The PDK used here is ASAP7 with modified .lib files: the timing, capacitance and power values were changed, while the .lef, .gds and wire RC files are unchanged. All results below are for the modified .lib, and differ from what the original PDK gives.

## src/rtl/seven_seg_scan_if.sv

```systemverilog
// seven_seg_scan_if
// Groups the display-value load port and the decoder/anode outputs of the
// seven-segment scan controller.
//   enable  : 1 = scan, 0 = anodes off and scanner idle
//   load    : single-cycle strobe capturing value/dp_in into the pending buffer
//   value   : display nibbles, digit i = value[4i+3:4i], digit 0 rightmost
//   dp_in   : decimal-point flags, bit i -> digit i
//   lzb     : leading-zero blanking enable
//   hex     : nibble to the shared decoder
//   dp      : decimal-point flag to the decoder (1 = dot on)
//   anode   : active-low digit enables
//   pending : pending buffer holds a value not yet displayed
interface seven_seg_scan_if #(
    parameter int NUM_DIGITS = 4
) ();
    logic                      enable;
    logic                      load;
    logic [4*NUM_DIGITS-1:0]   value;
    logic [NUM_DIGITS-1:0]     dp_in;
    logic                      lzb;
    logic [3:0]                hex;
    logic                      dp;
    logic [NUM_DIGITS-1:0]     anode;
    logic                      pending;

    modport master (
        output enable, load, value, dp_in, lzb,
        input  hex, dp, anode, pending
    );

    modport slave (
        input  enable, load, value, dp_in, lzb,
        output hex, dp, anode, pending
    );
endinterface

```

## src/rtl/seven_seg_scan_ctrl.sv

```systemverilog
// seven_seg_scan_ctrl
// Time-multiplexed scan controller for a bank of common-anode digits sharing
// one hex-to-7-segment decoder. Holds a double-buffered display word, steps
// through the digits one slot of REFRESH_DIV cycles at a time, and blanks all
// anodes for BLANK_CYCLES at the start of each slot to suppress ghosting.
// New values are only moved into the display buffer at the start of a frame,
// so a frame never mixes old and new digits.
//   clk : system clock, rising edge
//   rst : asynchronous active-high reset
//   bus : seven_seg_scan_if slave (enable/load/value/dp_in/lzb in,
//         hex/dp/anode/pending out)
//
// state  | meaning
// IDLE   | scanner stopped, all anodes off, index/slot counter at 0
// BLANK  | start of a slot, anodes off, hex/dp already show the digit
// SHOW   | current digit's anode driven low (unless leading-zero blanked)
module seven_seg_scan_ctrl #(
    parameter int NUM_DIGITS   = 4,
    parameter int REFRESH_DIV  = 50000,
    parameter int BLANK_CYCLES = 2
) (
    input  logic             clk,
    input  logic             rst,
    seven_seg_scan_if.slave  bus
);
    localparam int IW = (NUM_DIGITS > 1) ? $clog2(NUM_DIGITS) : 1;
    localparam int CW = (REFRESH_DIV > 1) ? $clog2(REFRESH_DIV) : 1;
    localparam logic [CW-1:0] BLANK_LAST = CW'(BLANK_CYCLES - 1);
    localparam logic [CW-1:0] SLOT_LAST  = CW'(REFRESH_DIV - 1);
    localparam logic [IW-1:0] IDX_LAST   = IW'(NUM_DIGITS - 1);

    typedef enum logic [1:0] {S_IDLE, S_BLANK, S_SHOW} state_t;

    state_t                  state_q, state_d;
    logic [CW-1:0]           cnt_q, cnt_d;
    logic [IW-1:0]           idx_q, idx_d;
    logic [4*NUM_DIGITS-1:0] pend_val_q, pend_val_d;
    logic [4*NUM_DIGITS-1:0] disp_val_q, disp_val_d;
    logic [NUM_DIGITS-1:0]   pend_dp_q, pend_dp_d;
    logic [NUM_DIGITS-1:0]   disp_dp_q, disp_dp_d;
    logic                    pending_q, pending_d;
    logic [3:0]              hex_q, hex_d;
    logic                    dp_q, dp_d;
    logic [NUM_DIGITS-1:0]   anode_q, anode_d;
    logic                    frame_start;

    always_ff @(posedge clk or posedge rst) begin
        if (rst) begin
            state_q <= S_IDLE;
            cnt_q   <= '0;
            idx_q   <= '0;
        end else begin
            state_q <= state_d;
            cnt_q   <= cnt_d;
            idx_q   <= idx_d;
        end
    end

    always_comb begin
        state_d = state_q;
        cnt_d   = cnt_q;
        idx_d   = idx_q;
        if (!bus.enable) begin
            state_d = S_IDLE;
            cnt_d   = '0;
            idx_d   = '0;
        end else begin
            case (state_q)
                S_IDLE: begin
                    state_d = S_BLANK;
                    cnt_d   = '0;
                    idx_d   = '0;
                end
                S_BLANK: begin
                    cnt_d = cnt_q + CW'(1);
                    if (cnt_q == BLANK_LAST) begin
                        state_d = S_SHOW;
                    end
                end
                S_SHOW: begin
                    if (cnt_q == SLOT_LAST) begin
                        state_d = S_BLANK;
                        cnt_d   = '0;
                        idx_d   = (idx_q == IDX_LAST) ? '0 : idx_q + IW'(1);
                    end else begin
                        cnt_d = cnt_q + CW'(1);
                    end
                end
                default: begin
                    state_d = S_IDLE;
                    cnt_d   = '0;
                    idx_d   = '0;
                end
            endcase
        end
    end

    // Entry into BLANK with index 0: either starting up or wrapping the frame.
    assign frame_start = bus.enable &&
                         ((state_q == S_IDLE) ||
                          (state_q == S_SHOW && cnt_q == SLOT_LAST && idx_q == IDX_LAST));

    // Transfer uses the old pending contents; a coincident load then refills
    // pending, so it wins the pending flag.
    always_comb begin
        pend_val_d = pend_val_q;
        pend_dp_d  = pend_dp_q;
        disp_val_d = disp_val_q;
        disp_dp_d  = disp_dp_q;
        pending_d  = pending_q;
        if (frame_start && pending_q) begin
            disp_val_d = pend_val_q;
            disp_dp_d  = pend_dp_q;
            pending_d  = 1'b0;
        end
        if (bus.load) begin
            pend_val_d = bus.value;
            pend_dp_d  = bus.dp_in;
            pending_d  = 1'b1;
        end
    end

    // Outputs are decoded from next-state values so the registered outputs
    // line up with the state they describe.
    always_comb begin
        logic                  zero_run;
        logic [NUM_DIGITS-1:0] suppress;
        zero_run = 1'b1;
        suppress = '0;
        hex_d    = '0;
        dp_d     = 1'b0;
        anode_d  = '1;
        for (int i = NUM_DIGITS - 1; i >= 0; i--) begin
            zero_run    = zero_run && (disp_val_d[4*i +: 4] == 4'h0);
            suppress[i] = zero_run && !disp_dp_d[i] && (i != 0);
        end
        for (int i = 0; i < NUM_DIGITS; i++) begin
            if (idx_d == IW'(i)) begin
                hex_d = disp_val_d[4*i +: 4];
                dp_d  = disp_dp_d[i];
                if (state_d == S_SHOW && !(bus.lzb && suppress[i])) begin
                    anode_d[i] = 1'b0;
                end
            end
        end
    end

    always_ff @(posedge clk or posedge rst) begin
        if (rst) begin
            pend_val_q <= '0;
            pend_dp_q  <= '0;
            disp_val_q <= '0;
            disp_dp_q  <= '0;
            pending_q  <= 1'b0;
            hex_q      <= '0;
            dp_q       <= 1'b0;
            anode_q    <= '1;
        end else begin
            pend_val_q <= pend_val_d;
            pend_dp_q  <= pend_dp_d;
            disp_val_q <= disp_val_d;
            disp_dp_q  <= disp_dp_d;
            pending_q  <= pending_d;
            hex_q      <= hex_d;
            dp_q       <= dp_d;
            anode_q    <= anode_d;
        end
    end

    assign bus.hex     = hex_q;
    assign bus.dp      = dp_q;
    assign bus.anode   = anode_q;
    assign bus.pending = pending_q;
endmodule

```

## src/flat_wrapper.sv

```systemverilog
// flat-port wrapper written by rule: the top's interface ports become plain ports
module seven_seg_scan_ctrl_flat 
#(
    parameter int NUM_DIGITS   = 4,
    parameter int REFRESH_DIV  = 50000,
    parameter int BLANK_CYCLES = 2
)
  (clk, rst, bus_enable, bus_load, bus_value, bus_dp_in, bus_lzb, bus_hex, bus_dp, bus_anode, bus_pending);
  seven_seg_scan_if #(.NUM_DIGITS(NUM_DIGITS)) bus_i ();
  input  logic clk;
  input  logic rst;
  input wire logic [$bits(bus_i.enable)-1:0] bus_enable;
  input wire logic [$bits(bus_i.load)-1:0] bus_load;
  input wire logic [$bits(bus_i.value)-1:0] bus_value;
  input wire logic [$bits(bus_i.dp_in)-1:0] bus_dp_in;
  input wire logic [$bits(bus_i.lzb)-1:0] bus_lzb;
  output wire logic [$bits(bus_i.hex)-1:0] bus_hex;
  output wire logic [$bits(bus_i.dp)-1:0] bus_dp;
  output wire logic [$bits(bus_i.anode)-1:0] bus_anode;
  output wire logic [$bits(bus_i.pending)-1:0] bus_pending;
  assign bus_i.enable = bus_enable;
  assign bus_i.load = bus_load;
  assign bus_i.value = bus_value;
  assign bus_i.dp_in = bus_dp_in;
  assign bus_i.lzb = bus_lzb;
  assign bus_hex = bus_i.hex;
  assign bus_dp = bus_i.dp;
  assign bus_anode = bus_i.anode;
  assign bus_pending = bus_i.pending;
  seven_seg_scan_ctrl #(.NUM_DIGITS(NUM_DIGITS), .REFRESH_DIV(REFRESH_DIV), .BLANK_CYCLES(BLANK_CYCLES)) u_core (.clk(clk), .rst(rst), .bus(bus_i));
endmodule
```

## config.mk

```make
export PLATFORM = asap7
export DESIGN_NAME = seven_seg_scan_ctrl_flat
export DESIGN_NICKNAME = d
export VERILOG_FILES = /design/src/rtl/seven_seg_scan_if.sv /design/src/rtl/seven_seg_scan_ctrl.sv /design/src/flat_wrapper.sv
export SDC_FILE = /design/constraint.sdc
export NUM_CORES = 1
export LEC_CHECK = 0
export ABC_AREA = 1
export BUFFER_PORTS_ARGS = -buffer_cell BUFx2_ASAP7_75t_R
export CAP_MARGIN = 25
export CORE_ASPECT_RATIO = 1.25
export CORE_MARGIN = 1.5
export CORE_UTILIZATION = 61
export CORNER = WC
export CTS_BUF_LIST = BUFx2_ASAP7_75t_R
export DETAILED_ROUTE_END_ITERATION = 8
export PLACE_DENSITY = 0.94
export SLEW_MARGIN = 20
export SYNTH_ARGS = -nofsm -noshare
export SYNTH_HDL_FRONTEND = slang
export SYNTH_SLANG_ARGS = --single-unit
export WC_NLDM_LIB_FILES = /design/modified/asap7sc7p5t_AO_RVT_SS_nldm_211120.lib /design/modified/asap7sc7p5t_INVBUF_RVT_SS_nldm_220122.lib /design/modified/asap7sc7p5t_OA_RVT_SS_nldm_211120.lib /design/modified/asap7sc7p5t_SIMPLE_RVT_SS_nldm_211120.lib /design/modified/asap7sc7p5t_SEQ_RVT_SS_nldm_220123.lib
```

## constraint.sdc

```tcl
# times in ps, capacitances in fF
create_clock -name clk -period 370 [get_ports clk]
set_input_delay 37 -clock clk [delete_from_list [all_inputs] [get_ports clk]]
set_output_delay 37 -clock clk [all_outputs]
set_load 2 [all_outputs]
```

## asap7_excerpts/config.mk

```make
# Excerpt of asap7/config.mk
# The design's config.mk overrides what is set with ?=.
export DONT_USE_CELLS          = *x1p*_ASAP7* *xp*_ASAP7*
export DONT_USE_CELLS          += SDF* ICG*
export MIN_ROUTING_LAYER       ?= M2
export MIN_CLK_ROUTING_LAYER   ?= M4
export MAX_ROUTING_LAYER       ?= M7
```

## asap7_excerpts/tech.lef

```lef
# Excerpt of asap7/lef/asap7_tech_1x_201209.lef
LAYER M1
  TYPE ROUTING ;
  DIRECTION VERTICAL ;
  PITCH 0.036 ;
  WIDTH 0.018 ;
END M1
LAYER M2
  TYPE ROUTING ;
  DIRECTION HORIZONTAL ;
  WIDTH 0.018 ;
  PITCH 0.045 0.036 ;
END M2
LAYER M3
  TYPE ROUTING ;
  DIRECTION VERTICAL ;
  PITCH 0.036 ;
  WIDTH 0.018 ;
END M3
LAYER M4
  TYPE ROUTING ;
  DIRECTION HORIZONTAL ;
  PITCH 0.048 ;
  WIDTH 0.024 ;
END M4
LAYER M5
  TYPE ROUTING ;
  DIRECTION VERTICAL ;
  PITCH 0.048 ;
  WIDTH 0.024 ;
END M5
LAYER M6
  TYPE ROUTING ;
  DIRECTION HORIZONTAL ;
  PITCH 0.064 ;
  WIDTH 0.032 ;
END M6
LAYER M7
  TYPE ROUTING ;
  DIRECTION VERTICAL ;
  PITCH 0.064 ;
  WIDTH 0.032 ;
  TYPE ROUTING ;
  DIRECTION VERTICAL ;
END M7
# Excerpt of asap7/lef/asap7sc7p5t_28_R_1x_220121a.lef
SITE asap7sc7p5t
  CLASS CORE ;
  SIZE 0.054 BY 0.270 ;
END asap7sc7p5t
```

## asap7_excerpts/setRC.tcl

```tcl
# Excerpt of asap7/setRC.tcl
# Resistance in kohm and capacitance in fF, per um of wire. Final timing uses extracted values instead.
set_layer_rc -layer M2 -resistance 4.62311E-02 -capacitance 1.84542E-01
set_layer_rc -layer M3 -resistance 3.63251E-02 -capacitance 1.53955E-01
set_layer_rc -layer M4 -resistance 2.03083E-02 -capacitance 1.89434E-01
set_layer_rc -layer M5 -resistance 1.93005E-02 -capacitance 1.71593E-01
set_layer_rc -layer M6 -resistance 1.18619E-02 -capacitance 1.76146E-01
set_layer_rc -layer M7 -resistance 1.25311E-02 -capacitance 1.47030E-01
set_wire_rc -signal -resistance 3.23151E-02 -capacitance 1.73323E-01
set_wire_rc -clock -resistance 5.13971E-02 -capacitance 1.44549E-01
```

## asap7_excerpts/modified/cells.lib

```liberty
/* modified .lib: these are not the original PDK's values */
/* An excerpt, not the whole library; the values are the modified ones that the flow read. Cells:
   for some kinds of gate, the type with the most instances after synthesis (run 1). Some cells of
   the worst setup path after layout (run 1) are included. Some of that path's arcs have their delay
   table, with only the index points near the path's slews and loads. Of an arc's conditions, only
   those that set its delay on the path are kept. The other tables are samples, cut to their first
   index points. Units and nominal conditions, the same in each file, are given once. Other cells,
   attributes and tables are omitted. */
/* /design/modified/asap7sc7p5t_AO_RVT_SS_nldm_211120.lib (modified) */
library (asap7sc7p5t_AO_RVT_SS_nldm_211120) {
  delay_model : table_lookup;
  capacitive_load_unit (1,ff);
  leakage_power_unit : "1pW";
  time_unit : "1ps";
  voltage_unit : "1V";
  nom_voltage : 0.63;
  lu_table_template (delay_template_7x7_x1) {
    variable_1 : input_net_transition;
    variable_2 : total_output_net_capacitance;
  }
  cell (AO21x1_ASAP7_75t_R) {
    area : 0.08748;
    leakage_power () {
      value : 1180.72;
    }
    pin (Y) {
      direction : output;
      function : "(A1 * A2) + (B)";
    }
    pin (A1) {
      direction : input;
      capacitance : 0.41675;
      rise_capacitance : 0.41675;
      fall_capacitance : 0.410719;
    }
    pin (A2) {
      direction : input;
      capacitance : 0.427884;
      rise_capacitance : 0.427691;
      fall_capacitance : 0.427884;
    }
    pin (B) {
      direction : input;
      capacitance : 0.428604;
      rise_capacitance : 0.425526;
      fall_capacitance : 0.428604;
    }
  }
  cell (AOI22x1_ASAP7_75t_R) {
    area : 0.1458;
    pin (Y) {
      direction : output;
      function : "(!A1 * !B1) + (!A1 * !B2) + (!A2 * !B1) + (!A2 * !B2)";
      timing () {
        related_pin : "A2";
        timing_sense : negative_unate;
        timing_type : combinational;
        when : "(A1 * !B1 * B2)";
        cell_fall (delay_template_7x7_x1) {
          index_1 ("10, 20");
          index_2 ("0.72, 1.44, 2.88");
          values ( \
            "8.36251, 10.5572, 14.8048", \
            "10.5351, 12.7517, 16.943" \
          );
        }
      }
    }
    pin (A1) {
      direction : input;
      capacitance : 0.800001;
      rise_capacitance : 0.800001;
      fall_capacitance : 0.789399;
    }
    pin (A2) {
      direction : input;
      capacitance : 0.908893;
      rise_capacitance : 0.908893;
      fall_capacitance : 0.908528;
    }
    pin (B1) {
      direction : input;
      capacitance : 0.729914;
      rise_capacitance : 0.729914;
      fall_capacitance : 0.727583;
    }
    pin (B2) {
      direction : input;
      capacitance : 0.841064;
      rise_capacitance : 0.833279;
      fall_capacitance : 0.841064;
    }
  }
}
/* /design/modified/asap7sc7p5t_INVBUF_RVT_SS_nldm_220122.lib (modified) */
library (asap7sc7p5t_INVBUF_RVT_SS_nldm_211120) {
  lu_table_template (delay_template_7x7_x1) {
    variable_1 : input_net_transition;
    variable_2 : total_output_net_capacitance;
  }
  cell (BUFx2_ASAP7_75t_R) {
    area : 0.0729;
    leakage_power () {
      value : 641.206;
    }
    pin (Y) {
      direction : output;
      function : "A";
    }
    pin (A) {
      direction : input;
      capacitance : 0.430525;
      rise_capacitance : 0.430525;
      fall_capacitance : 0.430419;
    }
  }
  cell (BUFx3_ASAP7_75t_R) {
    area : 0.08748;
    pin (Y) {
      direction : output;
      function : "A";
      timing () {
        related_pin : "A";
        timing_sense : positive_unate;
        timing_type : combinational;
        cell_fall (delay_template_7x7_x1) {
          index_1 ("5, 10, 20");
          index_2 ("2.88, 5.76, 11.52");
          values ( \
            "31.5707, 37.9138, 49.08", \
            "33.3967, 39.7139, 50.9053", \
            "37.4935, 43.826, 55.0268" \
          );
        }
      }
    }
    pin (A) {
      direction : input;
      capacitance : 0.499551;
      rise_capacitance : 0.499508;
      fall_capacitance : 0.499551;
    }
  }
  cell (INVx1_ASAP7_75t_R) {
    area : 0.04374;
    leakage_power () {
      value : 247.505;
    }
    pin (Y) {
      direction : output;
      function : "!A";
    }
    pin (A) {
      direction : input;
      capacitance : 0.520889;
      rise_capacitance : 0.520889;
      fall_capacitance : 0.520301;
    }
  }
  cell (INVx2_ASAP7_75t_R) {
    area : 0.05832;
    pin (Y) {
      direction : output;
      function : "!A";
      timing () {
        related_pin : "A";
        timing_sense : negative_unate;
        timing_type : combinational;
        cell_rise (delay_template_7x7_x1) {
          index_1 ("40, 80");
          index_2 ("1.44, 2.88, 5.76");
          values ( \
            "13.1816, 17.9696, 24.9535", \
            "17.4137, 24.0471, 33.8812" \
          );
        }
      }
    }
    pin (A) {
      direction : input;
      capacitance : 0.998424;
      rise_capacitance : 0.998424;
      fall_capacitance : 0.996885;
    }
  }
}
/* /design/modified/asap7sc7p5t_OA_RVT_SS_nldm_211120.lib (modified) */
library (asap7sc7p5t_OA_RVT_SS_nldm_211120) {
  lu_table_template (delay_template_7x7_x1) {
    variable_1 : input_net_transition;
    variable_2 : total_output_net_capacitance;
  }
  power_lut_template (power_template_7x7_x1) {
    variable_1 : input_transition_time;
    variable_2 : total_output_net_capacitance;
  }
  cell (OAI21x1_ASAP7_75t_R) {
    area : 0.11664;
    leakage_power () {
      value : 1260.08;
    }
    pin (Y) {
      direction : output;
      function : "(!A1 * !A2) + (!B)";
      timing () {
        related_pin : "A2";
        timing_sense : negative_unate;
        timing_type : combinational;
        cell_fall (delay_template_7x7_x1) {
          index_1 ("10, 20");
          index_2 ("1.44, 2.88");
          values ( \
            "9.4902, 13.3405", \
            "11.1325, 14.9646" \
          );
        }
      }
      internal_power () {
        related_pin : "B";
        when : "(!A1 * A2)";
        rise_power (power_template_7x7_x1) {
          index_1 ("5, 10, 20");
          index_2 ("0.72, 1.44, 2.88");
          values ( \
            "0.301963, 0.305741, 0.309056", \
            "0.296596, 0.300366, 0.305711", \
            "0.289357, 0.294436, 0.297998" \
          );
        }
      }
    }
    pin (A1) {
      direction : input;
      capacitance : 0.73005;
      rise_capacitance : 0.73005;
      fall_capacitance : 0.723121;
    }
    pin (A2) {
      direction : input;
      capacitance : 0.620801;
      rise_capacitance : 0.620801;
      fall_capacitance : 0.619474;
    }
    pin (B) {
      direction : input;
      capacitance : 0.828968;
      rise_capacitance : 0.828314;
      fall_capacitance : 0.828968;
    }
  }
}
/* /design/modified/asap7sc7p5t_SIMPLE_RVT_SS_nldm_211120.lib (modified) */
library (asap7sc7p5t_SIMPLE_RVT_SS_nldm_211120) {
  lu_table_template (delay_template_7x7_x1) {
    variable_1 : input_net_transition;
    variable_2 : total_output_net_capacitance;
  }
  power_lut_template (power_template_7x7_x1) {
    variable_1 : input_transition_time;
    variable_2 : total_output_net_capacitance;
  }
  cell (AND2x4_ASAP7_75t_R) {
    area : 0.1458;
    pin (Y) {
      direction : output;
      function : "(A * B)";
      timing () {
        related_pin : "B";
        timing_sense : positive_unate;
        timing_type : combinational;
        cell_rise (delay_template_7x7_x1) {
          index_1 ("20, 40, 80");
          index_2 ("2.88, 5.76, 11.52");
          values ( \
            "29.1711, 34.3265, 43.4986", \
            "34.839, 39.9844, 49.1473", \
            "42.9345, 48.231, 57.5573" \
          );
        }
      }
    }
    pin (A) {
      direction : input;
      capacitance : 0.724138;
      rise_capacitance : 0.724138;
      fall_capacitance : 0.709282;
    }
    pin (B) {
      direction : input;
      capacitance : 0.695303;
      rise_capacitance : 0.694894;
      fall_capacitance : 0.695303;
    }
  }
  cell (AND3x1_ASAP7_75t_R) {
    area : 0.08748;
    leakage_power () {
      value : 527.73;
    }
    pin (Y) {
      direction : output;
      function : "(A * B * C)";
    }
    pin (A) {
      direction : input;
      capacitance : 0.416988;
      rise_capacitance : 0.415755;
      fall_capacitance : 0.416988;
    }
    pin (B) {
      direction : input;
      capacitance : 0.388461;
      rise_capacitance : 0.388461;
      fall_capacitance : 0.381508;
    }
    pin (C) {
      direction : input;
      capacitance : 0.387861;
      rise_capacitance : 0.387861;
      fall_capacitance : 0.379564;
    }
  }
  cell (NAND2x1_ASAP7_75t_R) {
    area : 0.08748;
    leakage_power () {
      value : 346.766;
    }
    pin (Y) {
      direction : output;
      function : "(!A) + (!B)";
    }
    pin (A) {
      direction : input;
      capacitance : 0.749168;
      rise_capacitance : 0.749168;
      fall_capacitance : 0.72286;
    }
    pin (B) {
      direction : input;
      capacitance : 0.7488;
      rise_capacitance : 0.748725;
      fall_capacitance : 0.7488;
    }
  }
  cell (NAND3x1_ASAP7_75t_R) {
    area : 0.16038;
    pin (Y) {
      direction : output;
      function : "(!A) + (!B) + (!C)";
      timing () {
        related_pin : "A";
        timing_sense : negative_unate;
        timing_type : combinational;
        cell_rise (delay_template_7x7_x1) {
          index_1 ("40, 80");
          index_2 ("1.44, 2.88");
          values ( \
            "23.845, 31.2324", \
            "31.8904, 41.7036" \
          );
        }
      }
    }
    pin (A) {
      direction : input;
      capacitance : 0.976293;
      rise_capacitance : 0.975402;
      fall_capacitance : 0.976293;
    }
    pin (B) {
      direction : input;
      capacitance : 0.948599;
      rise_capacitance : 0.948599;
      fall_capacitance : 0.913081;
    }
    pin (C) {
      direction : input;
      capacitance : 0.906617;
      rise_capacitance : 0.906617;
      fall_capacitance : 0.86414;
    }
  }
  cell (NOR2x1_ASAP7_75t_R) {
    area : 0.08748;
    leakage_power () {
      value : 865.619;
    }
    pin (Y) {
      direction : output;
      function : "(!A * !B)";
      timing () {
        related_pin : "B";
        timing_sense : negative_unate;
        timing_type : combinational;
        cell_fall (delay_template_7x7_x1) {
          index_1 ("20, 40");
          index_2 ("0.72, 1.44, 2.88, 5.76");
          values ( \
            "11.5945, 14.4607, 19.8062, 30.3829", \
            "15.4483, 19.3513, 25.4473, 36.0344" \
          );
        }
      }
      internal_power () {
        related_pin : "B";
        rise_power (power_template_7x7_x1) {
          index_1 ("5, 10, 20");
          index_2 ("0.72, 1.44, 2.88");
          values ( \
            "0.184435, 0.187119, 0.188593", \
            "0.17949, 0.18271, 0.185403", \
            "0.175501, 0.17812, 0.182141" \
          );
        }
      }
    }
    pin (A) {
      direction : input;
      capacitance : 0.940205;
      rise_capacitance : 0.913092;
      fall_capacitance : 0.940205;
    }
    pin (B) {
      direction : input;
      capacitance : 0.955654;
      rise_capacitance : 0.955654;
      fall_capacitance : 0.953931;
    }
  }
  cell (OR3x1_ASAP7_75t_R) {
    area : 0.08748;
    leakage_power () {
      value : 588.853;
    }
    pin (Y) {
      direction : output;
      function : "(A) + (B) + (C)";
      timing () {
        related_pin : "A";
        timing_sense : positive_unate;
        timing_type : combinational;
        cell_rise (delay_template_7x7_x1) {
          index_1 ("5, 10");
          index_2 ("0.72, 1.44");
          values ( \
            "12.7055, 15.9243", \
            "13.8574, 17.092" \
          );
        }
      }
    }
    pin (A) {
      direction : input;
      capacitance : 0.554671;
      rise_capacitance : 0.554671;
      fall_capacitance : 0.553923;
    }
    pin (B) {
      direction : input;
      capacitance : 0.516012;
      rise_capacitance : 0.509352;
      fall_capacitance : 0.516012;
    }
    pin (C) {
      direction : input;
      capacitance : 0.516538;
      rise_capacitance : 0.507515;
      fall_capacitance : 0.516538;
    }
  }
  cell (TIEHIx1_ASAP7_75t_R) {
    area : 0.04374;
    leakage_power () {
      value : 0.767394;
    }
    pin (H) {
      direction : output;
      function : "1";
    }
  }
  cell (XOR2x2_ASAP7_75t_R) {
    area : 0.16038;
    leakage_power () {
      value : 2304.07;
    }
    pin (Y) {
      direction : output;
      function : "(A * !B) + (!A * B)";
      timing () {
        related_pin : "A";
        timing_sense : positive_unate;
        timing_type : combinational;
        when : "!B";
        cell_rise (delay_template_7x7_x1) {
          index_1 ("5, 10, 20");
          index_2 ("1.44, 2.88");
          values ( \
            "26.8892, 31.8592", \
            "28.0748, 33.0342", \
            "30.1173, 35.0765" \
          );
        }
      }
    }
    pin (A) {
      direction : input;
      capacitance : 0.711694;
      rise_capacitance : 0.658146;
      fall_capacitance : 0.711694;
    }
    pin (B) {
      direction : input;
      capacitance : 0.756971;
      rise_capacitance : 0.756971;
      fall_capacitance : 0.750248;
    }
  }
}
/* /design/modified/asap7sc7p5t_SEQ_RVT_SS_nldm_220123.lib (modified) */
library (asap7sc7p5t_SEQ_RVT_SS_nldm_220123) {
  lu_table_template (delay_template_7x7) {
    variable_1 : input_net_transition;
    variable_2 : total_output_net_capacitance;
  }
  power_lut_template (passive_power_template_7x1) {
    variable_1 : input_transition_time;
  }
  cell (DFFASRHQNx1_ASAP7_75t_R) {
    area : 0.37908;
    leakage_power () {
      value : 2803.07;
    }
    pin (QN) {
      direction : output;
      function : "IQN";
      timing () {
        related_pin : "CLK";
        timing_sense : non_unate;
        timing_type : rising_edge;
        cell_fall (delay_template_7x7) {
          index_1 ("40, 80");
          index_2 ("1.44, 2.88, 5.76");
          values ( \
            "61.2804, 69.8082, 82.1268", \
            "67.9116, 76.44, 88.7712" \
          );
        }
      }
    }
    pin (CLK) {
      direction : input;
      capacitance : 0.403603;
      rise_capacitance : 0.403603;
      fall_capacitance : 0.403058;
      internal_power () {
        when : "(!D * !RESETN * !SETN * !QN)";
        rise_power (passive_power_template_7x1) {
          index_1 ("5, 10, 20");
          values ( \
            "0.2059, 0.204375, 0.20196" \
          );
        }
      }
    }
    pin (D) {
      direction : input;
      capacitance : 0.490864;
      rise_capacitance : 0.490864;
      fall_capacitance : 0.485174;
    }
    pin (RESETN) {
      direction : input;
      capacitance : 0.654743;
      rise_capacitance : 0.654743;
      fall_capacitance : 0.651991;
    }
    pin (SETN) {
      direction : input;
      capacitance : 0.954561;
      rise_capacitance : 0.954561;
      fall_capacitance : 0.954087;
    }
    ff (IQN,IQNN) {
      clear : "!SETN";
      clocked_on : "CLK";
      next_state : "!D";
      preset : "!RESETN";
    }
  }
}
```

The following results are with the modified .lib, not the original.
Yosys cells after proc, flatten, opt, wreduce, memory -nomap -nowiden
Index checks and enable logic that the tools add are counted.
{"block": "totals", "register_bits": 70, "latch_bits": 0, "ramBits": 0, "mem_bits_ro": 0, "wordCells": 81, "n_memories": 0}
{"block": "op_classes", "add_sub_neg": 2, "n_mul": 0, "div_mod_pow": 0, "magnitude_cmp": 0, "n_eq_ne": 9, "shifts": 0, "mux": 31, "bitwise_logic": 0, "n_reduce_logical": 28}
{"cell": "two-way mux 16 bit", "count": 3}
{"cell": "one-hot mux 16 bit (2 select lines)", "count": 1}
{"cell": "two-way mux 4 bit", "count": 5}
{"cell": "adder 16 x 1 -> 16 bit, second input constant", "count": 1}
{"cell": "equality test 16 x 1 -> 1 bit, second input constant", "count": 1}
{"cell": "equality test 16 bit, second input constant", "count": 1}
{"cell": "logical AND 1 bit", "count": 15}
{"cell": "two-way mux 1 bit", "count": 14}
{"cell": "zero test 4 bit", "count": 3}
{"cell": "two-way mux 2 bit", "count": 6}
{"cell": "equality test 2 bit, second input constant", "count": 5}
{"cell": "zero test 1 bit", "count": 6}
{"cell": "one-hot mux 2 bit (3 select lines)", "count": 1}
{"cell": "equality test 2 x 1 -> 1 bit, second input constant", "count": 2}
{"cell": "zero test 2 bit", "count": 2}
{"cell": "one-hot mux 2 bit (2 select lines)", "count": 1}
{"cell": "adder 2 x 1 -> 2 bit, second input constant", "count": 1}
{"cell": "nonzero test 2 bit", "count": 1}
{"cell": "logical OR 1 bit", "count": 1}

Depth between registers and ports, before layout
Gate-level depths: netlist (run 1).
{"block": "logic_depth", "depth_word": 16, "depth_mapped": 13, "depth_no_buf": 12}

Worst setup path before layout (run 1)
Ideal clock, no wire load.
{"block": "synth_timing", "kind": "register -> register", "from": "reg u_core.cnt_q[8]", "to": "reg u_core.cnt_q[12]", "setup_time_ps": 20.0, "t_arrival_ps": 271.5, "setup_slack_ps": 78.5, "stages_incl_launch_ff": 12, "path_buffers": 2, "path_cell_list": "DFFASRHQNx1 > INVx1 > NAND2x1 > NOR2x1 > NAND2x1 > NOR2x1 > NAND2x2 > INVx2 > NOR2x2 > BUFx6f > AND3x1 > BUFx3"}
{"block": "synth_between", "elab_chain_cells": 4}
{"item": "start, declared", "line_no": "seven_seg_scan_ctrl.sv:35", "source": "logic [CW-1:0] cnt_q, cnt_d;"}
{"item": "start signal, assigned", "line_no": "seven_seg_scan_ctrl.sv:54", "source": "cnt_q <= cnt_d;"}
{"item": "adder 16 x 1 -> 16 bit or equality test 16 bit (tied branches)", "line_no": "seven_seg_scan_ctrl.sv:75, seven_seg_scan_ctrl.sv:86, seven_seg_scan_ctrl.sv:81"}
{"item": "two-way mux 16 bit", "line_no": "seven_seg_scan_ctrl.sv:81", "source": "if (cnt_q == SLOT_LAST) begin"}
{"item": "one-hot mux 16 bit (2 select lines) (*)", "line_no": "seven_seg_scan_ctrl.sv:68", "source": "case (state_q)"}
{"item": "two-way mux 16 bit (*)", "line_no": "seven_seg_scan_ctrl.sv:63", "source": "if (!bus.enable) begin"}
{"item": "named net u_core.cnt_d[12]", "line_no": "seven_seg_scan_ctrl.sv:35"}
The timed path passes the listed nets; every way through them passes the cells marked *.
A chain may end at the register's enable or synchronous reset.

Worst setup path after layout (run 1)
{"block": "layout_timing", "from": "reg u_core.cnt_q[7]", "to": "reg u_core.hex_q[1], in the netlist u_core.bus.hex[1]"}
{"item": "equality test 16 bit", "line_no": "seven_seg_scan_ctrl.sv:101", "source": "(state_q == S_SHOW && cnt_q == SLOT_LAST && idx_q == IDX_LAST));"}
{"item": "logical AND 1 bit (2 in a row)", "line_no": "seven_seg_scan_ctrl.sv:101"}
{"item": "logical OR 1 bit", "line_no": "seven_seg_scan_ctrl.sv:100", "source": "((state_q == S_IDLE) ||"}
{"item": "logical AND 1 bit", "line_no": "seven_seg_scan_ctrl.sv:99", "source": "assign frame_start = bus.enable &&"}
{"item": "logical AND 1 bit", "line_no": "seven_seg_scan_ctrl.sv:111", "source": "if (frame_start && pending_q) begin"}
{"item": "two-way mux 16 bit", "line_no": "seven_seg_scan_ctrl.sv:111"}
{"item": "named net u_core.disp_val_d[5]", "line_no": "seven_seg_scan_ctrl.sv:38", "source": "logic [4*NUM_DIGITS-1:0] disp_val_q, disp_val_d;"}
{"item": "two-way mux 4 bit (3 in a row)", "line_no": "seven_seg_scan_ctrl.sv:138", "source": "if (idx_d == IW'(i)) begin"}
{"item": "named net u_core.hex_d[1]", "line_no": "seven_seg_scan_ctrl.sv:42", "source": "logic [3:0] hex_q, hex_d;"}
{"item": "end signal, assigned", "line_no": "seven_seg_scan_ctrl.sv:155", "source": "hex_q <= '0;"}
{"item": "end signal, assigned", "line_no": "seven_seg_scan_ctrl.sv:164", "source": "hex_q <= hex_d;"}
{"item": "end, declared", "line_no": "seven_seg_scan_ctrl.sv:42"}
The timed path passes the listed nets, and every way through them passes these cells.

Use of the excerpt's cells after synthesis (run 1)
{"cell_type": "DFFASRHQNx1", "count": 70, "area_um2": 26.536}
{"cell_type": "NOR2x1", "count": 50, "area_um2": 4.374}
{"cell_type": "INVx1", "count": 49, "area_um2": 2.143}
{"cell_type": "AO21x1", "count": 34, "area_um2": 2.974}
{"cell_type": "BUFx2", "count": 33, "area_um2": 2.406}
{"cell_type": "OAI21x1", "count": 30, "area_um2": 3.499}
{"cell_type": "NAND2x1", "count": 28, "area_um2": 2.449}
{"cell_type": "AOI22x1", "count": 12, "area_um2": 1.750}
{"cell_type": "AND3x1", "count": 12, "area_um2": 1.050}
{"cell_type": "BUFx3", "count": 12, "area_um2": 1.050}
{"cell_type": "OR3x1", "count": 7, "area_um2": 0.612}
{"cell_type": "INVx2", "count": 7, "area_um2": 0.408}
{"cell_type": "NAND3x1", "count": 6, "area_um2": 0.962}
{"cell_type": "AND2x4", "count": 4, "area_um2": 0.583}
{"cell_type": "XOR2x2", "count": 1, "area_um2": 0.160}
{"cell_type": "TIEHIx1", "count": 1, "area_um2": 0.044}
{"cell_type": "other types (12)", "count": 46, "area_um2": 5.832}
{"cell_type": "total", "count": 402, "area_um2": 56.833}

Worst setup path after layout (run 1), arc by arc
Extracted parasitics: loads include the wires, and delays are computed at the effective capacitance, not at the whole load.
{"block": "layout_launch", "kind": "register -> register", "launch_clock_arrival_ps": 107.6}
{"cell_type": "DFFASRHQNx1", "arc": "CLK->QN", "edge_in_out": "rise->fall", "wire_delay_in_ps": 0.0, "input_transition_ps": 60.7, "fanout": 5, "output_load_fF": 4.27, "arc_delay_ps": 79.0}
{"cell_type": "INVx2", "arc": "A->Y", "edge_in_out": "fall->rise", "wire_delay_in_ps": 0.3, "input_transition_ps": 45.7, "fanout": 4, "output_load_fF": 3.05, "arc_delay_ps": 19.2}
{"cell_type": "NOR2x1", "arc": "B->Y", "edge_in_out": "rise->fall", "wire_delay_in_ps": 0.2, "input_transition_ps": 22.9, "fanout": 1, "output_load_fF": 0.79, "arc_delay_ps": 12.4}
{"cell_type": "NAND2x1", "arc": "B->Y", "edge_in_out": "fall->rise", "wire_delay_in_ps": 0.0, "input_transition_ps": 15.8, "fanout": 1, "output_load_fF": 1.23, "arc_delay_ps": 14.7}
{"cell_type": "NOR2x1", "arc": "B->Y", "edge_in_out": "rise->fall", "wire_delay_in_ps": 0.2, "input_transition_ps": 21.5, "fanout": 1, "output_load_fF": 1.64, "arc_delay_ps": 15.5}
{"cell_type": "NAND2x2", "arc": "A->Y", "edge_in_out": "fall->rise", "wire_delay_in_ps": 0.2, "input_transition_ps": 18.9, "fanout": 3, "output_load_fF": 2.03, "arc_delay_ps": 16.4}
{"cell_type": "OAI21x1", "arc": "A2->Y", "edge_in_out": "rise->fall", "wire_delay_in_ps": 0.3, "input_transition_ps": 19.4, "fanout": 2, "output_load_fF": 2.24, "arc_delay_ps": 13.1}
{"cell_type": "BUFx3", "arc": "A->Y", "edge_in_out": "fall->fall", "wire_delay_in_ps": 0.1, "input_transition_ps": 19.1, "fanout": 11, "output_load_fF": 9.19, "arc_delay_ps": 48.6}
{"cell_type": "NAND3x1", "arc": "A->Y", "edge_in_out": "fall->rise", "wire_delay_in_ps": 3.0, "input_transition_ps": 46.4, "fanout": 2, "output_load_fF": 1.69, "arc_delay_ps": 26.4}
{"cell_type": "AND2x4", "arc": "B->Y", "edge_in_out": "rise->rise", "wire_delay_in_ps": 0.1, "input_transition_ps": 34.9, "fanout": 2, "output_load_fF": 2.07, "arc_delay_ps": 31.9}
{"cell_type": "AOI22x1", "arc": "A2->Y", "edge_in_out": "rise->fall", "wire_delay_in_ps": 0.2, "input_transition_ps": 14.3, "fanout": 1, "output_load_fF": 1.55, "arc_delay_ps": 11.8}
{"cell_type": "NAND2x2", "arc": "A->Y", "edge_in_out": "fall->rise", "wire_delay_in_ps": 0.1, "input_transition_ps": 20.6, "fanout": 1, "output_load_fF": 0.86, "arc_delay_ps": 14.0}
{"block": "layout_capture", "t_arrival_ps": 415.6, "required_time_ps": 456.2, "setup_slack_ps": 40.6}

The following results are with the modified .lib, not the original.
==> flow_summary.yaml, run 1 <==
yosys:
  syn_area_per_cell_sq_um: 0.141
  synth_top_area_share_pct: 46.7
  ys_ff_latch: 70
  yosys_warnings: 1
  post-synth-top-area-cell: "DFFASRHQNx1"
  synthTopCellsByArea: "DFFASRHQNx1 47%, NOR2x1 7.7%, OAI21x1 6.2%"
  syn_area_sq_um: 56.8
  synth.distinct_cells: 28
  syn_inst: 402
  ys_seq_area_share_pct: 46.7
timing:
  finalSetupViolations: 0
  grt_setup_unrepaired: "false"
  fin_setup_tns_ps: 0
  period_share_pct: 89.0
  maxSlewViolCount: 0
  fin_skew_ps: 13.0
  max_freq_mhz: 3040
  final_hold_viol_count: 0
  maxSlewHeadroom_pct: 57.0
  setup_slack_ps: 40.6
  whs_ps: 9.59
  layout_min_cycle_time_ps: 329
  worst_pin_slew_ps: 138
finish:
  mostFrequentLayoutCells: "100 x BUFx2, 70 x DFFASRHQNx1, 70 x TIEHIx1"
  drive_above_1_share_pct: 29.6
  area_growth_pct: 16.9
  layout_commonest_cell: "BUFx2"
  fin_cells: 612
  final_area_sq_um: 66.4
  fill_cells: 419
  nets: 554
  num_antenna_cells: 0
worst_setup_path:
  critPathKind: "flop to flop"
  r2r_end: "u_core.bus.hex[1]"
  crit_fanout: 11
  worstPathArrival_ps: 416
  worstSetupEndpointType: "flop"
  rrSetupSlack_ps: 41
  rr_startpoint: "u_core.cnt_q[7]"
  start_kind: "flop"
  startpoint: "u_core.cnt_q[7]"
  ff2ff_path_depth: 11
  critPathRequiredTime_ps: 456
cts:
  cts_resized: 0
  cts_sinks: 70
  numCtsBuffers: 9
  cts.clk_slew.worst_paths_ps: 61
  cts_tree: "built"
  htreeDepth: 3
  insertion_delay_ps: 110
  clockBufferDepth: 2
  clk_root_buffer_cell: "BUFx2"
  cts_setup_buffers: 0
placed_design:
  hpwl_microns: 734
  io_buffers: 34
  post-place-ws_ps: 56.3
  placedCellCount: 540
  gp_congestion: 0.527
  place_area_sq_um: 61.2
detailed_routing:
  vias_per_cell: 6.06
  drt_iter0_drc: 90
  drt.antenna.violating_nets: 0
  route.m3.wl_microns: 622
  firstDrtPassIters: 4
  wire_per_inst_microns: 1.72
  m4_length_microns: 73
  m2_length_microns: 321
  via_count: 3711
  finalWirelength_mm: 1.05
  drc: 0
power_and_ir_drop:
  p_per_area_mw_per_mm2: 5410
  power.share.clock_pct: 25.3
  power_frac_seq_pct: 46.2
  swShare_pct: 34.6
  vdd_drop_max_v: 0.00171
  internal-power_mw: 0.235
  p_leak_nw: 322
  power_frac_comb_pct: 28.5
  switchingPower_mw: 0.125
global_route:
  grt_pass1_vias: 3605
  track_usage_pct: 8.30
  grt_start_max_net_pins: 28
  globalRouteOverflowTotal: 0
  grt_pass1_wl_mm: 1.73
floorplan:
  core-area_sq_um: 90.4
  die_h_microns: 13.8
  die_w_microns: 11.6
  start_util_pct: 62.9
  rows: 39
  ios: 35
  dieArea_sq_um: 160
worst_hold_path:
  min_delay_path_depth: 4
  hold_end: "u_core.cnt_q[3]"
  hold_path_class: "input pin to flop"
  worstHoldStart: "bus_enable"
flow_run:
  drv_cap: 0
outcome:
  status: "finished, final reports clean"
registers in the layout (all words and copies together) (netlist names):
signal / count
u_core.bus.pending: 1
u_core.bus.dp: 1
u_core.cnt_q: 16
u_core.idx_q: 2
u_core.pend_val_q: 16
u_core.disp_dp_q: 4
u_core.pend_dp_q: 4
u_core.disp_val_q: 16
u_core.bus.anode: 4
u_core.state_q: 2
u_core.bus.hex: 4
worst max-delay path: stages, from the launching register on:
cell and delay (ps):
DFFASRHQNx1 79, INVx2 19, NOR2x1 12, NAND2x1 15, NOR2x1 16, NAND2x2 16, OAI21x1 13, BUFx3 49
NAND3x1 26, AND2x4 32, AOI22x1 12, NAND2x2 14
kinds of logic after synthesis:
family          count (synthesis)  share of synthesized area, %
simple gates                  134                          24.0
other cells                     1                        0.0770
xor+xnor                        1                         0.282
compound gates                 91                          17.3
flops                          70                          46.7
buf+inv                       105                          11.7
cell usage after synthesis:
library cell,n
NOR2x1,50
INVx3,1
BUFx3,12
NAND2x1,28
OR2x2,2
NOR3x1,2
NAND3x1,6
OR3x1,7
AND2x4,4
TIEHIx1,1
NOR2x2,6
AND3x1,12
AOI21x1,5
OR4x1,2
AO21x1,34
XOR2x2,1
BUFx6f,2
INVx1,49
BUFx2,33
OA21x2,9
OAI21x1,30
NAND2x2,12
AOI22x1,12
AND2x2,3
DFFASRHQNx1,70
INVx2,7
OA211x2,1
BUFx12f,1
how the worst max path moves through the flow:
stage / end / slack [ps] / depth (start not counted)
3_3_place_gp: u_core.bus.hex[0] / 62 / 11
6_report: u_core.bus.hex[1] / 41 / 11
4_1_cts: u_core.bus.hex[3] / 45 / 11
2_1_floorplan: u_core.cnt_q[12] / 79 / 11
5_1_grt: u_core.bus.hex[1] / 24 / 11
3_5_place_dp: u_core.bus.hex[3] / 56 / 11
layout make-up:
| type | instances | area, sq um | area share, % |
|---|---|---|---|
| multi-input combinational | 226 | 23.6 | 35.5 |
| sequential | 70 | 26.5 | 39.9 |
| tap | 78 | 2.27 | 3.42 |
| tie | 70 | 3.06 | 4.61 |
| clock inverter | 6 | 0.467 | 0.702 |
| timing repair buffer | 95 | 7.12 | 10.7 |
| inverter | 57 | 2.64 | 3.97 |
| clock buffer | 10 | 0.729 | 1.10 |
metal layers:
metal  share of wire (%)  GRT usage [%]  up-vias
M1                     -              -     1422
M2                    31           15.8     2038
M3                    59           19.3      214
M4                   6.9           2.14       37
M5                   3.2           2.88        0
M6                     0              0        0
M7                     0              0        -
what timing repair did:
item | in CTS | in global routing
hold endpoints to repair | 54 | 3
endpoints found under the setup margin | 0 | 0
hold buffers | 53 | 3
power by group through the flow:
stage               Clock (mW)  Sequential (mW)  Combinational (mW)
global placement             0            0.170              0.0900
detailed placement           0            0.170              0.0918
CTS                     0.0910            0.166               0.101
finish                  0.0910            0.166               0.103
global route            0.0978            0.167               0.108
floorplan                    0            0.169              0.0845
stage by stage:
stage | util (%) | total power [mW]
finish | 73.5 | 0.360
global route | 73.5 | 0.373
CTS | 73.2 | 0.358
detailed placement | 67.7 | 0.262
global placement | 67.7 | 0.260
floorplan | - | 0.253
(Power assumes the default switching activity.)
==> run 2: changes to the inputs <==
--- a/config.mk
+++ b/config.mk
@@ -12,7 +12,7 @@
 export CORE_MARGIN = 1.5
 export CORE_UTILIZATION = 61
 export CORNER = WC
-export CTS_BUF_LIST = BUFx2_ASAP7_75t_R
+export CTS_BUF_LIST = BUFx8_ASAP7_75t_R
 export DETAILED_ROUTE_END_ITERATION = 8
 export PLACE_DENSITY = 0.94
 export SLEW_MARGIN = 20
The following results are with the modified .lib, not the original.
==> run 2 against run 1 <==
  * Clock skew shrank 8.4 ps
  * Highest routed layer unchanged
  * Sequential power about the same
  * Flip-flop and latch count stayed put
  * Largest power group unchanged
  * Combinational power down 7%
  * Non-clock buffer count down 34
  * Critical path type unchanged
  * Wire length down 7.4%
  * Worst setup slack better by 8.9 ps
  * Register-to-register slack gained 9 ps
==> flow_summary.yaml, run 2 (synthesis results as in run 1) <==
worst_setup_path:
  critPathRequiredTime_ps: 435
  critPathKind: "flop to flop"
  r2r_end: "u_core.bus.hex[3]"
  worstSetupEndpointType: "flop"
  crit_fanout: 19
  rrSetupSlack_ps: 50
  worstPathArrival_ps: 386
  rr_startpoint: "u_core.cnt_q[7]"
  ff2ff_path_depth: 11
  start_kind: "flop"
placed_design:
  post-place-ws_ps: 56.3
  placedCellCount: 540
  io_buffers: 34
  gp_congestion: 0.527
  place_area_sq_um: 61.2
  hpwl_microns: 734
detailed_routing:
  drt.antenna.violating_nets: 0
  finalWirelength_microns: 973
  via_count: 3523
  wire_per_inst_microns: 1.68
  drt_iter0_drc: 75
  drc: 0
  vias_per_cell: 6.10
  firstDrtPassIters: 3
cts:
  cts_tree: "built"
  numCtsBuffers: 9
  clockBufferDepth: 2
  cts.clk_slew.worst_paths_ps: 25
  htreeDepth: 3
  cts_sinks: 70
  cts_resized: 0
  insertion_delay_ps: 84
  clk_root_buffer_cell: "BUFx8"
floorplan:
  die_w_microns: 11.6
  start_util_pct: 62.9
  core-area_sq_um: 90.4
  rows: 39
  dieArea_sq_um: 160
  ios: 35
  die_h_microns: 13.8
worst_hold_path:
  hold_path_class: "input pin to flop"
  min_delay_path_depth: 4
  worstHoldStart: "bus_lzb"
  hold_end: "u_core.bus.anode[2]"
finish:
  nets: 520
  top_regs: "u_core.cnt_q: 16 flops, u_core.disp_val_q: 16 flops, u_core.pend_val_q: 16 flops"
  fin_cells: 578
  drive_above_1_share_pct: 24.6
  num_antenna_cells: 0
  register_area_sq_um: 26.5
  final_area_sq_um: 65.0
  area_growth_pct: 14.3
  multi_input_area_sq_um: 23.6
  mostFrequentLayoutCells: "70 x DFFASRHQNx1, 70 x TIEHIx1, 56 x BUFx2"
  fill_cells: 425
timing:
  fin_skew_ps: 4.54
  setup_slack_ps: 49.5
  grt_setup_unrepaired: "false"
  maxSlewHeadroom_pct: 57.3
  layout_min_cycle_time_ps: 320
  maxSlewViolCount: 0
  fin_setup_tns_ps: 0
  final_hold_viol_count: 0
  max_freq_mhz: 3120
  period_share_pct: 86.6
  worst_pin_slew_ps: 136
  finalSetupViolations: 0
power_and_ir_drop:
  p_leak_nw: 319
  p_per_area_mw_per_mm2: 6340
  vdd_drop_max_v: 0.00249
global_route:
  grt_pass1_vias: 3438
  grt_pass1_wl_mm: 1.63
  track_usage_pct: 7.81
  globalRouteOverflowTotal: 0
  grt_start_max_net_pins: 28
outcome:
  status: "finished, final reports clean"
flow_run:
  drv_cap: 0
-- run 2: cell count changes in the layout (fill, tap and decap cells not counted), sizes merged --
cell  previous run  this run
BUF            105        71
-- run 2: how the worst max path moves through the flow --
stage                           startpoint                 to  slack, ps
after floorplan            u_core.cnt_q[8]   u_core.cnt_q[12]         79
after global placement    u_core.cnt_q[12]  u_core.bus.hex[0]         62
after detailed placement   u_core.cnt_q[7]  u_core.bus.hex[3]         56
after CTS                  u_core.cnt_q[7]  u_core.bus.hex[3]         53
after global routing       u_core.cnt_q[7]  u_core.bus.hex[3]         32
final                      u_core.cnt_q[7]  u_core.bus.hex[3]         50
-- run 2: layer usage --
metal,up-vias,global-route usage [%],routed length [microns]
M4,34,2.36,63
M6,0,0,0
M3,177,18.0,569
M7,-,0,0
M2,1958,14.7,309
M5,0,2.66,31
M1,1354,-,-
-- run 2: layout make-up --
type,count,share of cell area (%)
tie cells,70,4.71
well taps,78,3.50
inverters,57,4.06
flip-flops and latches,70,40.8
multi-input cells,226,36.4
repair buffers,61,7.14
clock inverters,6,0.696
clock buffers,10,2.69
-- run 2: power by group --
part | leakage, nW | switching (mW) | total, mW | internal (mW)
registers | 113 | 0.00976 | 0.167 | 0.157
clock network | 13.6 | 0.0619 | 0.149 | 0.0867
logic | 193 | 0.0527 | 0.0962 | 0.0434
-- run 2: through the flow --
stage	power [mW]	utilization (%)	hold WS (ps)
2_1_floorplan	0.253	-	46.2
3_3_place_gp	0.260	67.7	49.5
3_5_place_dp	0.262	67.7	50.4
4_1_cts	0.412	71.8	2.45
5_1_grt	0.425	71.9	4.97
6_report	0.412	71.9	6.18
-- run 2: worst max-delay path, cell delays in order, from the launching register on --
cell         delay, ps
DFFASRHQNx1         72
INVx2               19
NOR2x1              12
NAND2x1             15
NOR2x1              15
NAND2x2             16
OAI21x1             13
NAND2x2             47
NOR2x1              35
NOR2x1              22
AOI22x1             16
NAND2x2             12
-- run 2: what timing repair did --
item / CTS / global route
setup buffers: 0 / 0
hold buffers: 21 / 1
hold endpoints to repair: 22 / 3
